[config.mk]
export PLATFORM = ihp-sg13g2
export DESIGN_NAME = spi_master_32bit
export DESIGN_NICKNAME = d
export VERILOG_FILES = /design/src/rtl/spi_master_32bit.sv
export SDC_FILE = /design/constraint.sdc
export NUM_CORES = 1
export LEC_CHECK = 0
export BUFFER_PORTS_ARGS = -buffer_cell sg13g2_buf_2
export CORE_MARGIN = 22
export CORE_UTILIZATION = 54
export DETAILED_ROUTE_END_ITERATION = 10
export PLACE_DENSITY = 0.79
export SKIP_LAST_GASP = 1
export SLEW_MARGIN = 10
export SYNTH_ARGS = -nofsm -noshare
export SYNTH_HDL_FRONTEND = slang
export SYNTH_SLANG_ARGS = --single-unit
[constraint.sdc]
create_clock -name clk -period 1.2 [get_ports clk]
set_input_delay 0.18 -clock clk [delete_from_list [all_inputs] [get_ports clk]]
set_output_delay 0.18 -clock clk [all_outputs]
set_load 0.05 [all_outputs]
[src/rtl/spi_master_32bit.sv]
// spi_master_32bit: 32-bit SPI mode-0 master with an active-low chip select.
// A frame is LEAD, then 32 HIGH/LOW pairs, then LAG, with CS low throughout.
// A GAP phase follows with CS high before the master returns to IDLE.
// Every phase lasts HALF_PERIOD clk cycles.
// Optional feature macro: SPI_MASTER_FRAME_CNT_EN adds a 16-bit frame_cnt
// output that counts completed frames and wraps.
module spi_master_32bit #(
   parameter int unsigned HALF_PERIOD = 8
) (
   input  logic        clk,
   input  logic        rst,
   input  logic        start,
   input  logic [31:0] tx_data,
   output logic [31:0] rx_data,
   output logic        busy,
   output logic        done,
`ifdef SPI_MASTER_FRAME_CNT_EN
   output logic [15:0] frame_cnt,
`endif
   output logic        SPI_CLK,
   output logic        SPI_PICO,
   output logic        SPI_CS,
   input  logic        SPI_POCI
);

   localparam int unsigned DATA_W = 32;
   localparam int unsigned DIV_W  = 16;
   localparam int unsigned BIT_W  = 6;
   localparam logic [DIV_W-1:0] DIV_LOAD = DIV_W'(HALF_PERIOD - 1);
   localparam logic [BIT_W-1:0] LAST_BIT = BIT_W'(DATA_W - 1);
   localparam logic [BIT_W-1:0] NUM_BITS = BIT_W'(DATA_W);

   typedef enum logic [2:0] {
      IDLE,
      LEAD,
      HIGH,
      LOW,
      LAG,
      GAP
   } state_t;

   state_t              state, state_nxt;
   logic [DIV_W-1:0]    div_cnt, div_nxt;
   logic [BIT_W-1:0]    bit_cnt, bit_nxt;
   // bit 31 of the frame goes straight to SPI_PICO, so only 31 bits are held
   logic [DATA_W-2:0]   tx_sr, tx_sr_nxt;
   logic [DATA_W-1:0]   rx_sr, rx_sr_nxt;
   logic [DATA_W-1:0]   rx_data_nxt;
   logic                busy_nxt;
   logic                done_nxt;
   logic                sclk_nxt;
   logic                pico_nxt;
   logic                cs_nxt;
   logic                phase_end;
`ifdef SPI_MASTER_FRAME_CNT_EN
   logic [15:0]         frame_cnt_nxt;
`endif

   assign phase_end = (div_cnt == '0);

   // State, counters, shift registers and all outputs
   always_ff @(posedge clk) begin
      if (rst) begin
         state    <= IDLE;
         div_cnt  <= '0;
         bit_cnt  <= '0;
         tx_sr    <= '0;
         rx_sr    <= '0;
         rx_data  <= '0;
         busy     <= 1'b0;
         done     <= 1'b0;
         SPI_CLK  <= 1'b0;
         SPI_PICO <= 1'b0;
         SPI_CS   <= 1'b1;
`ifdef SPI_MASTER_FRAME_CNT_EN
         frame_cnt <= '0;
`endif
      end else begin
         state    <= state_nxt;
         div_cnt  <= div_nxt;
         bit_cnt  <= bit_nxt;
         tx_sr    <= tx_sr_nxt;
         rx_sr    <= rx_sr_nxt;
         rx_data  <= rx_data_nxt;
         busy     <= busy_nxt;
         done     <= done_nxt;
         SPI_CLK  <= sclk_nxt;
         SPI_PICO <= pico_nxt;
         SPI_CS   <= cs_nxt;
`ifdef SPI_MASTER_FRAME_CNT_EN
         frame_cnt <= frame_cnt_nxt;
`endif
      end
   end

   // Next-state and next-output logic; every phase change reloads the divider
   always_comb begin
      state_nxt   = state;
      div_nxt     = phase_end ? DIV_LOAD : div_cnt - DIV_W'(1);
      bit_nxt     = bit_cnt;
      tx_sr_nxt   = tx_sr;
      rx_sr_nxt   = rx_sr;
      rx_data_nxt = rx_data;
      busy_nxt    = busy;
      done_nxt    = 1'b0;
      sclk_nxt    = SPI_CLK;
      pico_nxt    = SPI_PICO;
      cs_nxt      = SPI_CS;
`ifdef SPI_MASTER_FRAME_CNT_EN
      frame_cnt_nxt = frame_cnt;
`endif

      case (state)
         IDLE: begin
            div_nxt  = DIV_LOAD;
            bit_nxt  = '0;
            cs_nxt   = 1'b1;
            sclk_nxt = 1'b0;
            pico_nxt = 1'b0;
            busy_nxt = 1'b0;
            if (start) begin
               state_nxt = LEAD;
               tx_sr_nxt = tx_data[DATA_W-2:0];
               rx_sr_nxt = '0;
               cs_nxt    = 1'b0;
               pico_nxt  = tx_data[DATA_W-1];
               busy_nxt  = 1'b1;
            end
         end

         LEAD: begin
            if (phase_end) begin
               state_nxt = HIGH;
               sclk_nxt  = 1'b1;
            end
         end

         // POCI is captured on the last cycle of the high phase
         HIGH: begin
            if (phase_end) begin
               state_nxt = LOW;
               sclk_nxt  = 1'b0;
               rx_sr_nxt = {rx_sr[DATA_W-2:0], SPI_POCI};
               bit_nxt   = bit_cnt + BIT_W'(1);
               // after the final bit PICO keeps its value through LAG
               if (bit_cnt != LAST_BIT) begin
                  pico_nxt  = tx_sr[DATA_W-2];
                  tx_sr_nxt = {tx_sr[DATA_W-3:0], 1'b0};
               end
            end
         end

         LOW: begin
            if (phase_end) begin
               if (bit_cnt == NUM_BITS) begin
                  state_nxt = LAG;
               end else begin
                  state_nxt = HIGH;
                  sclk_nxt  = 1'b1;
               end
            end
         end

         LAG: begin
            if (phase_end) begin
               state_nxt   = GAP;
               cs_nxt      = 1'b1;
               pico_nxt    = 1'b0;
               rx_data_nxt = rx_sr;
               done_nxt    = 1'b1;
`ifdef SPI_MASTER_FRAME_CNT_EN
               frame_cnt_nxt = frame_cnt + 16'd1;
`endif
            end
         end

         // busy drops right after the done cycle; start stays ignored here
         GAP: begin
            if (done) begin
               busy_nxt = 1'b0;
            end
            if (phase_end) begin
               state_nxt = IDLE;
            end
         end

         default: begin
            state_nxt = IDLE;
         end
      endcase
   end

endmodule
# Yosys cells after proc, flatten, opt, wreduce, memory -nomap -nowiden
# Index checks and enable logic that the tools add are counted.
# totals
output_inout_bits	37
register_bits	125
# classes
add_sub_neg	2
reduce_logical	18
bitwise	1
muxes	34
n_eq_ne	16
# op_table
operator	n
two-way mux 31 bit	3
two-way mux 32 bit	2
case mux 32 bit (2 select lines)	1
case mux 31 bit (2 select lines)	1
two-way mux 3 bit	9
!= test 2 bit (second input constant)	9
case mux 3 bit (6 select lines)	1
logical NOT 16 bit	1
subtractor 16 x 1 -> 16 bit (second input constant)	1
case mux 6 bit (2 select lines)	1
two-way mux 1 bit	11
AND reduction 2 bit	4
AND reduction 4 bit	2
adder 6 x 1 -> 6 bit (second input constant)	1
== test 3 x 2 -> 1 bit (second input constant)	2
== test 3 bit (second input constant)	2
== test 6 bit (second input constant)	1
two-way mux 6 bit	1
!= test 6 x 5 -> 1 bit (second input constant)	1
AND reduction 6 bit	1
nonzero test 2 bit	3
AND reduction 5 bit	1
case mux 1 bit (2 select lines)	2
case mux 1 bit (4 select lines)	1
other kinds (9)	9

# Logic depth before layout (Yosys ltp)
# Gate-level depths: netlist of the first run.
# logic_depth
depth_word	4
ltp_mapped	9

# Worst setup path before layout of the first run
# No wires, ideal clock.
# synth_timing
path_kind	reg-to-reg
start	reg div_cnt[10]
end	reg rx_data[30]
path_slack_ns	-0.064
required_time_ns	1.074
arrival_ns	1.137
path_buffers	3
path_stages_with_launch	9
cell_sequence	dfrbpq_1 -> nor4_2 -> and4_1 -> buf_4 -> and4_1 -> buf_8 -> buf_8 -> nand2_1 -> a21oi_1
# synth_between
elab_chain_cells	2
# synth_rtl
element	line_no	source
start, declared	43	logic [DIV_W-1:0] div_cnt, div_nxt;
start signal, assigned	80	div_cnt <= div_nxt;
logical NOT 16 bit	59	assign phase_end = (div_cnt == '0);
AND reduction 2 bit (no line)	--	
end signal, assigned	84	rx_data <= rx_data_nxt;
end, declared	14	output logic [31:0] rx_data,
# No other way between the ends.
# A chain may end at the register's enable or synchronous reset.

# Final worst setup path of the first run
# layout_timing
start	reg div_cnt[9]
end	reg div_cnt[13]
# layout_between
elab_chain_cells	2
word_cells_on_any_way	3
cone_classes	add/sub (1); reduce/logical (2)
# layout_rtl
element
branches (longest 2 deep; another with subtractor 16 x 1 -> 16 bit)
# Several ways; the timed one is not identified.

==> results.json, run 1 <==
{
  "violations": "fanout limit, setup timing",
  "p_leak_uw": 0.487,
  "hpwl_mm": 19.2,
  "placed_cell_area_um2": 15300,
  "design_area_um2": 18100,
  "die_h_um": 197,
  "hold_path.class": "input port to register",
  "startpoint_type": "register",
  "multi_input_area_um2": 5680,
  "cts_tree": "done",
  "io_buffers": 72,
  "clock_sinks": 125,
  "diodes": 0,
  "maxCapViolCount": 0,
  "drv_fanout": 1,
  "synth.cell_area_um2": 12600,
  "synth_xor_area_share_pct": 0.809,
  "period_needed_ns": 1.50,
  "clk_path_buf_depth": 3,
  "hold_end": "tx_sr[0]$_SDFFE_PP0P_",
  "io_pins": 73,
  "synthSimpleGateAreaFrac_pct": 27.7,
  "cts_buffers": 49,
  "max_freq_mhz": 668,
  "initial_utilization_pct": 54.6,
  "r2r-end": "div_cnt[13]$_SDFF_PP0_",
  "grt_pass1_vias": 6956,
  "pre_cts_slack_ns": -0.239,
  "clk_pin_slew_ns": 0.03,
  "synth_compound_area_share_pct": 13.2,
  "synth_common_cells": "nand2_1, dfrbpq_1, o21ai_1, inv_1, a21oi_1",
  "first_iter_violations": 728,
  "dr.pass1.iters": 4,
  "dr_total_vias": 7500,
  "path_class": "register to register",
  "metal2Wirelength_mm": 17.4,
  "end_kind": "register",
  "taps": 0,
  "cp.arrival_ns": 1.72,
  "tns_ns": -26.16,
  "final_util_pct": 78.8,
  "synth_top_flop_cell": "dfrbpq_1",
  "vias_per_cell": 6.23,
  "synth_area_leaders": "dfrbpq_1, nand2_1, o21ai_1, a221oi_1, a21oi_1",
  "hold_violations": 0,
  "wl_metal4_mm": 3.11,
  "synth.avg_cell_area_um2": 15.3,
  "crit_fanout": 3,
  "dieArea_um2": 38600,
  "area_growth_pct": 44.4,
  "synth_top_area_cell": "dfrbpq_1",
  "finalClockSkew_ns": 0.0172,
  "drv_slew": 0,
  "hold_path_startpoint": "tx_data[0]",
  "ant_nets": 0,
  "crit_required_ns": 1.42,
  "dieWidth_um": 197,
  "layout.nets": 1236,
  "finalSetupViolCount": 120,
  "synth-seq-cells": 125,
  "muxShareOfSynthArea_pct": 0.578,
  "grt_max_degree": 17,
  "root_buffer": "buf_8",
  "gp_congestion": 0.513,
  "grt_pass1_wl_mm": 46.2,
  "seq_area_um2": 6130,
  "num_rows": 40,
  "ys_types": 34,
  "antenna_found_initial": 0,
  "synth_warnings": 1,
  "fin_crit_sh_pct": 125,
  "setup_ws_ns": -0.298,
  "fillers": 818,
  "synth.top_cell.area_share_pct": 48.8,
  "routedWlPerCell_um": 27.0,
  "syn_inst": 821,
  "drc_errors": 0,
  "r2r_slack_ns": -0.30,
  "min_path_cells": 3,
  "synth_comb_area_leader": "simple AND/OR/NAND/NOR gates",
  "yosysSeqAreaShare_pct": 48.8,
  "wl_metal3_mm": 11.9,
  "rsz0062_at_grt": "yes",
  "routed_wl_mm": 32.4,
  "worst_pin_slew_ns": 0.294,
  "holdWs_ns": 0.0735,
  "r2r-start": "div_cnt[9]$_SDFF_PP0_",
  "grt.total_usage_pct": 10.1,
  "power_density_nw_per_um2": 741,
  "maxSlewHeadroom_pct": 88.3,
  "core-area_um2": 23000,
  "yosysMostFrequentCell": "nand2_1",
  "grt.overflow.total": 0,
  "rr_worst_depth": 11,
  "outcome": "complete, but fails checks",
  "ir_worst_vdd_mv": 10.9,
  "htree_levels": 5,
  "clk_latency_ns": 0.38,
  "cts_hold_buf": 0,
  "drive_above_1_share_pct": 25.9
}
per-layer routing:
metal / GRT usage, % / part of all wire, % / vias to the layer above
Metal1: - / - / 3594
Metal3: 13.7 / 37 / 477
Metal4: 0.426 / 9.6 / 9
Metal5: 0 / 0.13 / -
Metal2: 28.2 / 54 / 3420
registers in the layout, summed over array words and instances (netlist names):
signal,count
rx_sr,32
busy,1
tx_sr,31
bit_cnt,6
done,1
state,3
SPI_CLK,1
rx_data,32
SPI_CS,1
SPI_PICO,1
div_cnt,16
power breakdown:
group          switching (uW)  internal (uW)
logic                     941            733
registers                 137           6000
clock network            1660           3970
cell type report:
| cell class | count | share of cell area (%) |
|---|---|---|
| timing repair buffer | 281 | 19.4 |
| clock buffer | 51 | 8.37 |
| tie | 125 | 5.00 |
| multi-input combinational | 552 | 31.3 |
| clock inverter | 3 | 0.0900 |
| sequential | 125 | 33.8 |
| inverter | 66 | 1.98 |
logic make-up after synthesis:
kind of cell / count (synthesis)
compound gates: 162
buf+inv: 143
simple gates: 379
mux: 4
flops: 125
xor+xnor: 7
other cells: 1
worst max path at each step:
stage	from	to	slack [ns]	cells past startpoint
after global routing	div_cnt[9]$_SDFF_PP0_	tx_sr[29]$_SDFFE_PP0P_	-0.41	10
after CTS	div_cnt[6]$_SDFF_PP0_	div_cnt[12]$_SDFF_PP0_	-0.14	8
after detailed placement	div_cnt[7]$_SDFF_PP0_	tx_sr[0]$_SDFFE_PP0P_	-0.24	8
after floorplan	div_cnt[2]$_SDFF_PP0_	rx_data[30]$_SDFFE_PP0P_	-0.04	8
after global placement	div_cnt[8]$_SDFF_PP0_	rx_data[26]$_SDFFE_PP0P_	-0.11	6
final	div_cnt[9]$_SDFF_PP0_	div_cnt[13]$_SDFF_PP0_	-0.30	11
critical path: stages, from the launching register on:
cell,delay [ns]
dfrbpq_2,0.19
nor4_2,0.21
buf_2,0.15
nand4_1,0.16
buf_1,0.11
buf_1,0.07
buf_1,0.06
buf_1,0.06
buf_1,0.07
buf_1,0.07
buf_1,0.08
a21oi_1,0.12
what timing repair did:
action,CTS,global route
pin swaps,65,43
endpoints found under the setup margin,120,120
setup buffers,19,19
resized for setup,78,69
cloned,0,0
placed cells by master, fill, tap and decap left out, drive strengths merged, types with 7 or more instances in the layout:
master,instances
a21oi,52
a221oi,33
and2,33
buf,332
dfrbpq,125
inv,69
nand2,147
nand2b,7
nand3,37
nand4,34
nor2,22
nor3,42
nor4,13
o21ai,74
or4,30
tiehi,125
stage by stage:
step	power (uW)	cells
after floorplan	6950	945
after global placement	7490	1119
after detailed placement	7540	1119
after CTS	13300	1192
after global routing	13800	1203
final	13400	1203
Power figures use the tool's default switching activity.
==> run 2: changes to the inputs <==
--- a/config.mk
+++ b/config.mk
@@ -10,6 +10,7 @@
 export CORE_UTILIZATION = 54
 export DETAILED_ROUTE_END_ITERATION = 10
 export PLACE_DENSITY = 0.79
+export REMOVE_ABC_BUFFERS = 1
 export SKIP_LAST_GASP = 1
 export SLEW_MARGIN = 10
 export SYNTH_ARGS = -nofsm -noshare
==> run 2 against run 1 <==
- the run still ends with fanout limit, setup timing unresolved
- first-iteration DRC count up 14%
- global-route usage increased by 0.22 points
- worst hold slack got worse by 0.019 ns
- routed wire length grew 11%
- critical endpoint is now tx_sr[15]$_SDFFE_PP0P_
==> results.json, run 2 (synthesized netlist as in run 1, its figures left out) <==
{
  "gp_congestion": 0.511,
  "pre_cts_slack_ns": -0.151,
  "cp_slowest_cell": "nor4_2",
  "first_iter_violations": 828,
  "cp.arrival_ns": 1.66,
  "maxCapViolCount": 0,
  "clock_sinks": 125,
  "violations": "fanout limit, setup timing",
  "wl_metal4_mm": 4.81,
  "period_needed_ns": 1.44,
  "power_density_nw_per_um2": 729,
  "p_total_uw": 13500,
  "rr_worst_depth": 9,
  "routedWlPerCell_um": 29.8,
  "grt.total_usage_pct": 10.4,
  "r2r-end": "tx_sr[15]$_SDFFE_PP0P_",
  "grt_pass1_wl_mm": 47.1,
  "core-area_um2": 23000,
  "max_freq_mhz": 693,
  "hold_violations": 0,
  "final_cell_mix": "tiehi, dfrbpq_1, buf_2, buf_1, nand2_1",
  "end_kind": "register",
  "vias_per_cell": 6.67,
  "hold_path_startpoint": "SPI_POCI",
  "num_rows": 40,
  "path_cells": "nor4_2 > buf_1 > nand4_1 > nor2_2 > buf_8 > buf_16 > buf_16 > or4_1 > nand3_1",
  "placed_cell_area_um2": 15300,
  "routed_wl_mm": 35.9,
  "clk_path_buf_depth": 3,
  "top_regs": "rx_data x32, rx_sr x32, tx_sr x31",
  "layout_commonest_cell": "tiehi",
  "cts_buffers": 49,
  "worst_pin_slew_ns": 0.279,
  "cts_tree": "done",
  "p_leak_uw": 0.480,
  "ant_nets": 0,
  "fin_cells": 1203,
  "drv_slew": 0,
  "rsz0062_at_grt": "yes",
  "crit_required_ns": 1.42,
  "area_growth_pct": 47.4,
  "io_pins": 73,
  "switching_share_pct": 20.8,
  "p_switching_uw": 2800,
  "dr_total_vias": 8019,
  "layout.nets": 1238,
  "taps": 0,
  "dp.cells": 1107,
  "dieArea_um2": 38600,
  "initial_utilization_pct": 54.6,
  "finalSetupViolCount": 120,
  "ir_worst_vdd_mv": 8.11,
  "drive_above_1_share_pct": 28.7,
  "design_area_um2": 18500,
  "metal2Wirelength_mm": 17.7,
  "io_buffers": 72,
  "maxSlewHeadroom_pct": 88.9,
  "seq_power_share_pct": 45.5,
  "grt.overflow.total": 0,
  "clk_latency_ns": 0.37,
  "min_path_cells": 4,
  "grt_max_degree": 17,
  "cts_hold_buf": 0,
  "setup_ws_ns": -0.243,
  "power_frac_comb_pct": 13.0,
  "fin_crit_sh_pct": 120,
  "clk_pin_slew_ns": 0.02,
  "finalClockSkew_ns": 0.00734,
  "p_int_uw": 10700,
  "antenna_found_initial": 0,
  "r2r-start": "div_cnt[3]$_SDFF_PP0_",
  "p_clk_share_pct": 41.5,
  "startpoint_type": "register",
  "grt_pass1_vias": 7202,
  "crit_fanout": 7,
  "diodes": 0,
  "die_h_um": 197,
  "hold_end": "rx_sr[0]$_SDFFE_PP0P_",
  "outcome": "complete, but fails checks",
  "drc_errors": 0,
  "holdWs_ns": 0.0545,
  "root_buffer": "buf_8",
  "htree_levels": 5,
  "drv_fanout": 1,
  "dr.pass1.iters": 5,
  "wl_metal3_mm": 13.3,
  "dieWidth_um": 197,
  "r2r_slack_ns": -0.24,
  "path_class": "register to register",
  "hpwl_mm": 18.4,
  "hold_path.class": "input port to register",
  "crit_top_cell": "buf_16",
  "slowest_delay_ns": 0.23
}
[run 2: cell count changes in the layout (fill, tap and decap cells not counted), moves of 2 or more]
cell	change
dfrbpq_2	-2
a21oi_1	-5
dfrbpq_1	+2
nand2_1	-18
nand2_2	+18
a21oi_2	+5
buf_1	-11
buf_16	+8
buf_2	+5
[run 2: cell type report]
class	count	area, um^2
clock buffers	49	1500
clock inverters	3	16.3
fillers	767	4490
flip-flops and latches	125	6130
inverters	66	359
repair buffers	283	3820
tie cells	125	907
multi-input cells	552	5780
[run 2: worst max-delay path by stage]
stage	from	to	slack, ns	cells past startpoint
6_report	div_cnt[3]$_SDFF_PP0_	tx_sr[15]$_SDFFE_PP0P_	-0.24	9
5_1_grt	div_cnt[0]$_SDFF_PP0_	tx_sr[15]$_SDFFE_PP0P_	-0.36	9
2_1_floorplan	div_cnt[14]$_SDFF_PP0_	tx_sr[10]$_SDFFE_PP0P_	-1.59	5
4_1_cts	div_cnt[1]$_SDFF_PP0_	rx_data[27]$_SDFFE_PP0P_	-0.10	8
3_3_place_gp	div_cnt[6]$_SDFF_PP0_	state[0]$_SDFFE_PP0P_	-0.09	8
3_5_place_dp	div_cnt[2]$_SDFF_PP0_	rx_sr[21]$_SDFFE_PP0P_	-0.15	7
[run 2: what timing repair did]
action / in CTS / in global routing
endpoints found under the setup margin: 119 / 121
pin swaps: 73 / 59
resized for setup: 83 / 106
setup buffers: 31 / 21
[run 2: power groups by stage]
stage	Combinational (uW)	Clock, uW	Sequential [uW]
floorplan	641	0	6180
global placement	1300	0	6150
detailed placement	1330	0	6160
CTS	1570	5550	6120
global route	1870	5810	6160
finish	1760	5600	6140
[run 2: through the flow]
| step | setup TNS (ns) | utilization (%) |
|---|---|---|
| finish | -20.67 | 80.5 |
| global route | -30.35 | 80.5 |
| CTS | -5.56 | 77.4 |
| detailed placement | -8.33 | 66.7 |
| global placement | -3.12 | 66.7 |
| floorplan | -148.83 | - |
[run 2: worst max-delay path, delay by kind of cell (launching register included)]
| family | cells | cell delay (ns) |
|---|---|---|
| flops | 1 | 0.19 |
| simple gates | 5 | 0.69 |
| buf+inv | 4 | 0.40 |
[run 2: metal layers]
| layer | GRT usage, % | share of wire, % |
|---|---|---|
| Metal5 | 0 | 0.16 |
| Metal4 | 0.449 | 13 |
| Metal3 | 14.6 | 37 |
| Metal2 | 27.9 | 49 |
==> run 3: changes to the inputs <==
--- a/config.mk
+++ b/config.mk
@@ -8,6 +8,7 @@
 export BUFFER_PORTS_ARGS = -buffer_cell sg13g2_buf_2
 export CORE_MARGIN = 22
 export CORE_UTILIZATION = 54
+export CTS_BUF_LIST = sg13g2_buf_16
 export DETAILED_ROUTE_END_ITERATION = 10
 export PLACE_DENSITY = 0.79
 export REMOVE_ABC_BUFFERS = 1
==> run 3 against run 2 <==
- via count grew 4.9%
- clock power grew 42%
- non-clock buffer count up 2
- the run still ends with fanout limit, setup timing unresolved
- sequential cell count did not move
- largest power group is now clock
==> results.json, run 3 (synthesized netlist as in run 1, its figures left out) <==
{
  "p_int_uw": 12800,
  "p_clk_share_pct": 49.7,
  "fin_cells": 1205,
  "grt_pass1_vias": 7422,
  "cts_buffers": 49,
  "maxCapViolCount": 0,
  "wl_metal4_mm": 6.80,
  "grt.overflow.total": 0,
  "taps": 0,
  "holdWs_ns": 0.139,
  "maxSlewHeadroom_pct": 87.0,
  "area_growth_pct": 53.4,
  "p_switching_uw": 3310,
  "layout.nets": 1240,
  "dp.cells": 1107,
  "switching_share_pct": 20.6,
  "final_cell_mix": "tiehi, dfrbpq_1, buf_2, buf_1, nand2_1",
  "worst_pin_slew_ns": 0.327,
  "drive_above_1_share_pct": 29.1,
  "dieWidth_um": 197,
  "ant_nets": 0,
  "ir_worst_vdd_mv": 8.54,
  "drv_slew": 0,
  "drv_fanout": 1,
  "grt_pass1_wl_mm": 51.5,
  "die_h_um": 197,
  "violations": "fanout limit, setup timing",
  "root_buffer": "buf_16",
  "outcome": "complete, but fails checks",
  "setup_ws_ns": -0.402,
  "power_density_nw_per_um2": 834,
  "clock_sinks": 125,
  "grt_max_degree": 17,
  "max_freq_mhz": 624,
  "io_buffers": 72,
  "drc_errors": 0,
  "io_pins": 73,
  "startpoint_type": "register",
  "dr_total_vias": 8415,
  "top_regs": "rx_data x32, rx_sr x32, tx_sr x31",
  "hold_path.class": "input port to register",
  "clk_path_buf_depth": 3,
  "routed_wl_mm": 41.7,
  "path_class": "register to register",
  "htree_levels": 5,
  "end_kind": "register",
  "hpwl_mm": 18.4,
  "grt.total_usage_pct": 11.4,
  "gp_congestion": 0.511,
  "dieArea_um2": 38600,
  "layout_commonest_cell": "tiehi",
  "initial_utilization_pct": 54.6,
  "crit_fanout": 7,
  "vias_per_cell": 6.98,
  "first_iter_violations": 1065,
  "dr.pass1.iters": 5,
  "core-area_um2": 23000,
  "clk_pin_slew_ns": 0.02,
  "finalClockSkew_ns": 0.0287,
  "p_leak_uw": 0.467,
  "crit_required_ns": 1.33,
  "num_rows": 40,
  "wl_metal3_mm": 15.1,
  "seq_power_share_pct": 38.3,
  "period_needed_ns": 1.60,
  "final_util_pct": 83.7,
  "pre_cts_slack_ns": -0.151,
  "rsz0062_at_grt": "yes",
  "cts_tree": "done",
  "hold_violations": 0,
  "antenna_found_initial": 0,
  "cts_hold_buf": 0,
  "finalSetupViolCount": 121,
  "metal2Wirelength_mm": 19.6,
  "diodes": 0,
  "fin_crit_sh_pct": 134,
  "power_frac_comb_pct": 12.0,
  "cp.arrival_ns": 1.73,
  "routedWlPerCell_um": 34.6,
  "clk_latency_ns": 0.30
}
run 3: cell types whose count changed in the layout (fill, tap and decap cells not counted), sizes merged:
cell  before  now
buf      332  334
run 3: layout make-up:
type                       count  area (um^2)
inverter                      66          359
clock inverter                 3         16.3
tie                          125          907
clock buffer                  49         2220
fill                         663         3740
multi-input combinational    552         5790
sequential                   125         6130
timing repair buffer         285         3840
run 3: worst max-delay path, cell delays in order, from the launching register on:
cell      delay, ns
dfrbpq_2       0.19
nor4_2         0.21
buf_1          0.12
nand4_1        0.19
nor2_2         0.17
buf_8          0.13
buf_16         0.09
buf_8          0.07
or4_1          0.11
nand3_1        0.14
run 3: power groups by stage:
stage / logic, uW / registers, uW / clock network [uW]
5_1_grt: 2030 / 6170 / 8190
6_report: 1930 / 6150 / 7980
3_3_place_gp: 1300 / 6150 / 0
3_5_place_dp: 1330 / 6160 / 0
4_1_cts: 1520 / 6130 / 7850
2_1_floorplan: 641 / 6180 / 0
run 3: through the flow:
step	instance area (um^2)	total power [uW]	setup TNS, ns
final	19300	16100	-29.10
after global placement	15300	7450	-3.12
after floorplan	12700	6820	-148.83
after global routing	19300	16400	-38.49
after detailed placement	15300	7490	-8.33
after CTS	18500	15500	-4.80
run 3: layer usage:
metal,share of wire [%],track usage [%],up-vias
Metal5,0.39,0,-
Metal4,16,1.23,29
Metal3,36,15.8,869
Metal2,47,30.5,3924
Metal1,-,-,3593
run 3: what timing repair did:
action                                  CTS  global route
endpoints found under the setup margin  119           120
setup buffers                            29            23
pin swaps                                69            63
gates cloned                              0             0
gates resized for setup                 106            83
run 3: final timing paths:
check                                start                        to  slack, ns  depth (start not counted)
hold reg to reg   rx_data[14]$_SDFFE_PP0P_  rx_data[14]$_SDFFE_PP0P_       0.29                          2
setup / recovery     div_cnt[2]$_SDFF_PP0_    tx_sr[26]$_SDFFE_PP0P_      -0.40                          9
hold / removal                  tx_data[0]     tx_sr[0]$_SDFFE_PP0P_       0.14                          3
setup reg to reg     div_cnt[2]$_SDFF_PP0_    tx_sr[26]$_SDFFE_PP0P_      -0.40                          9
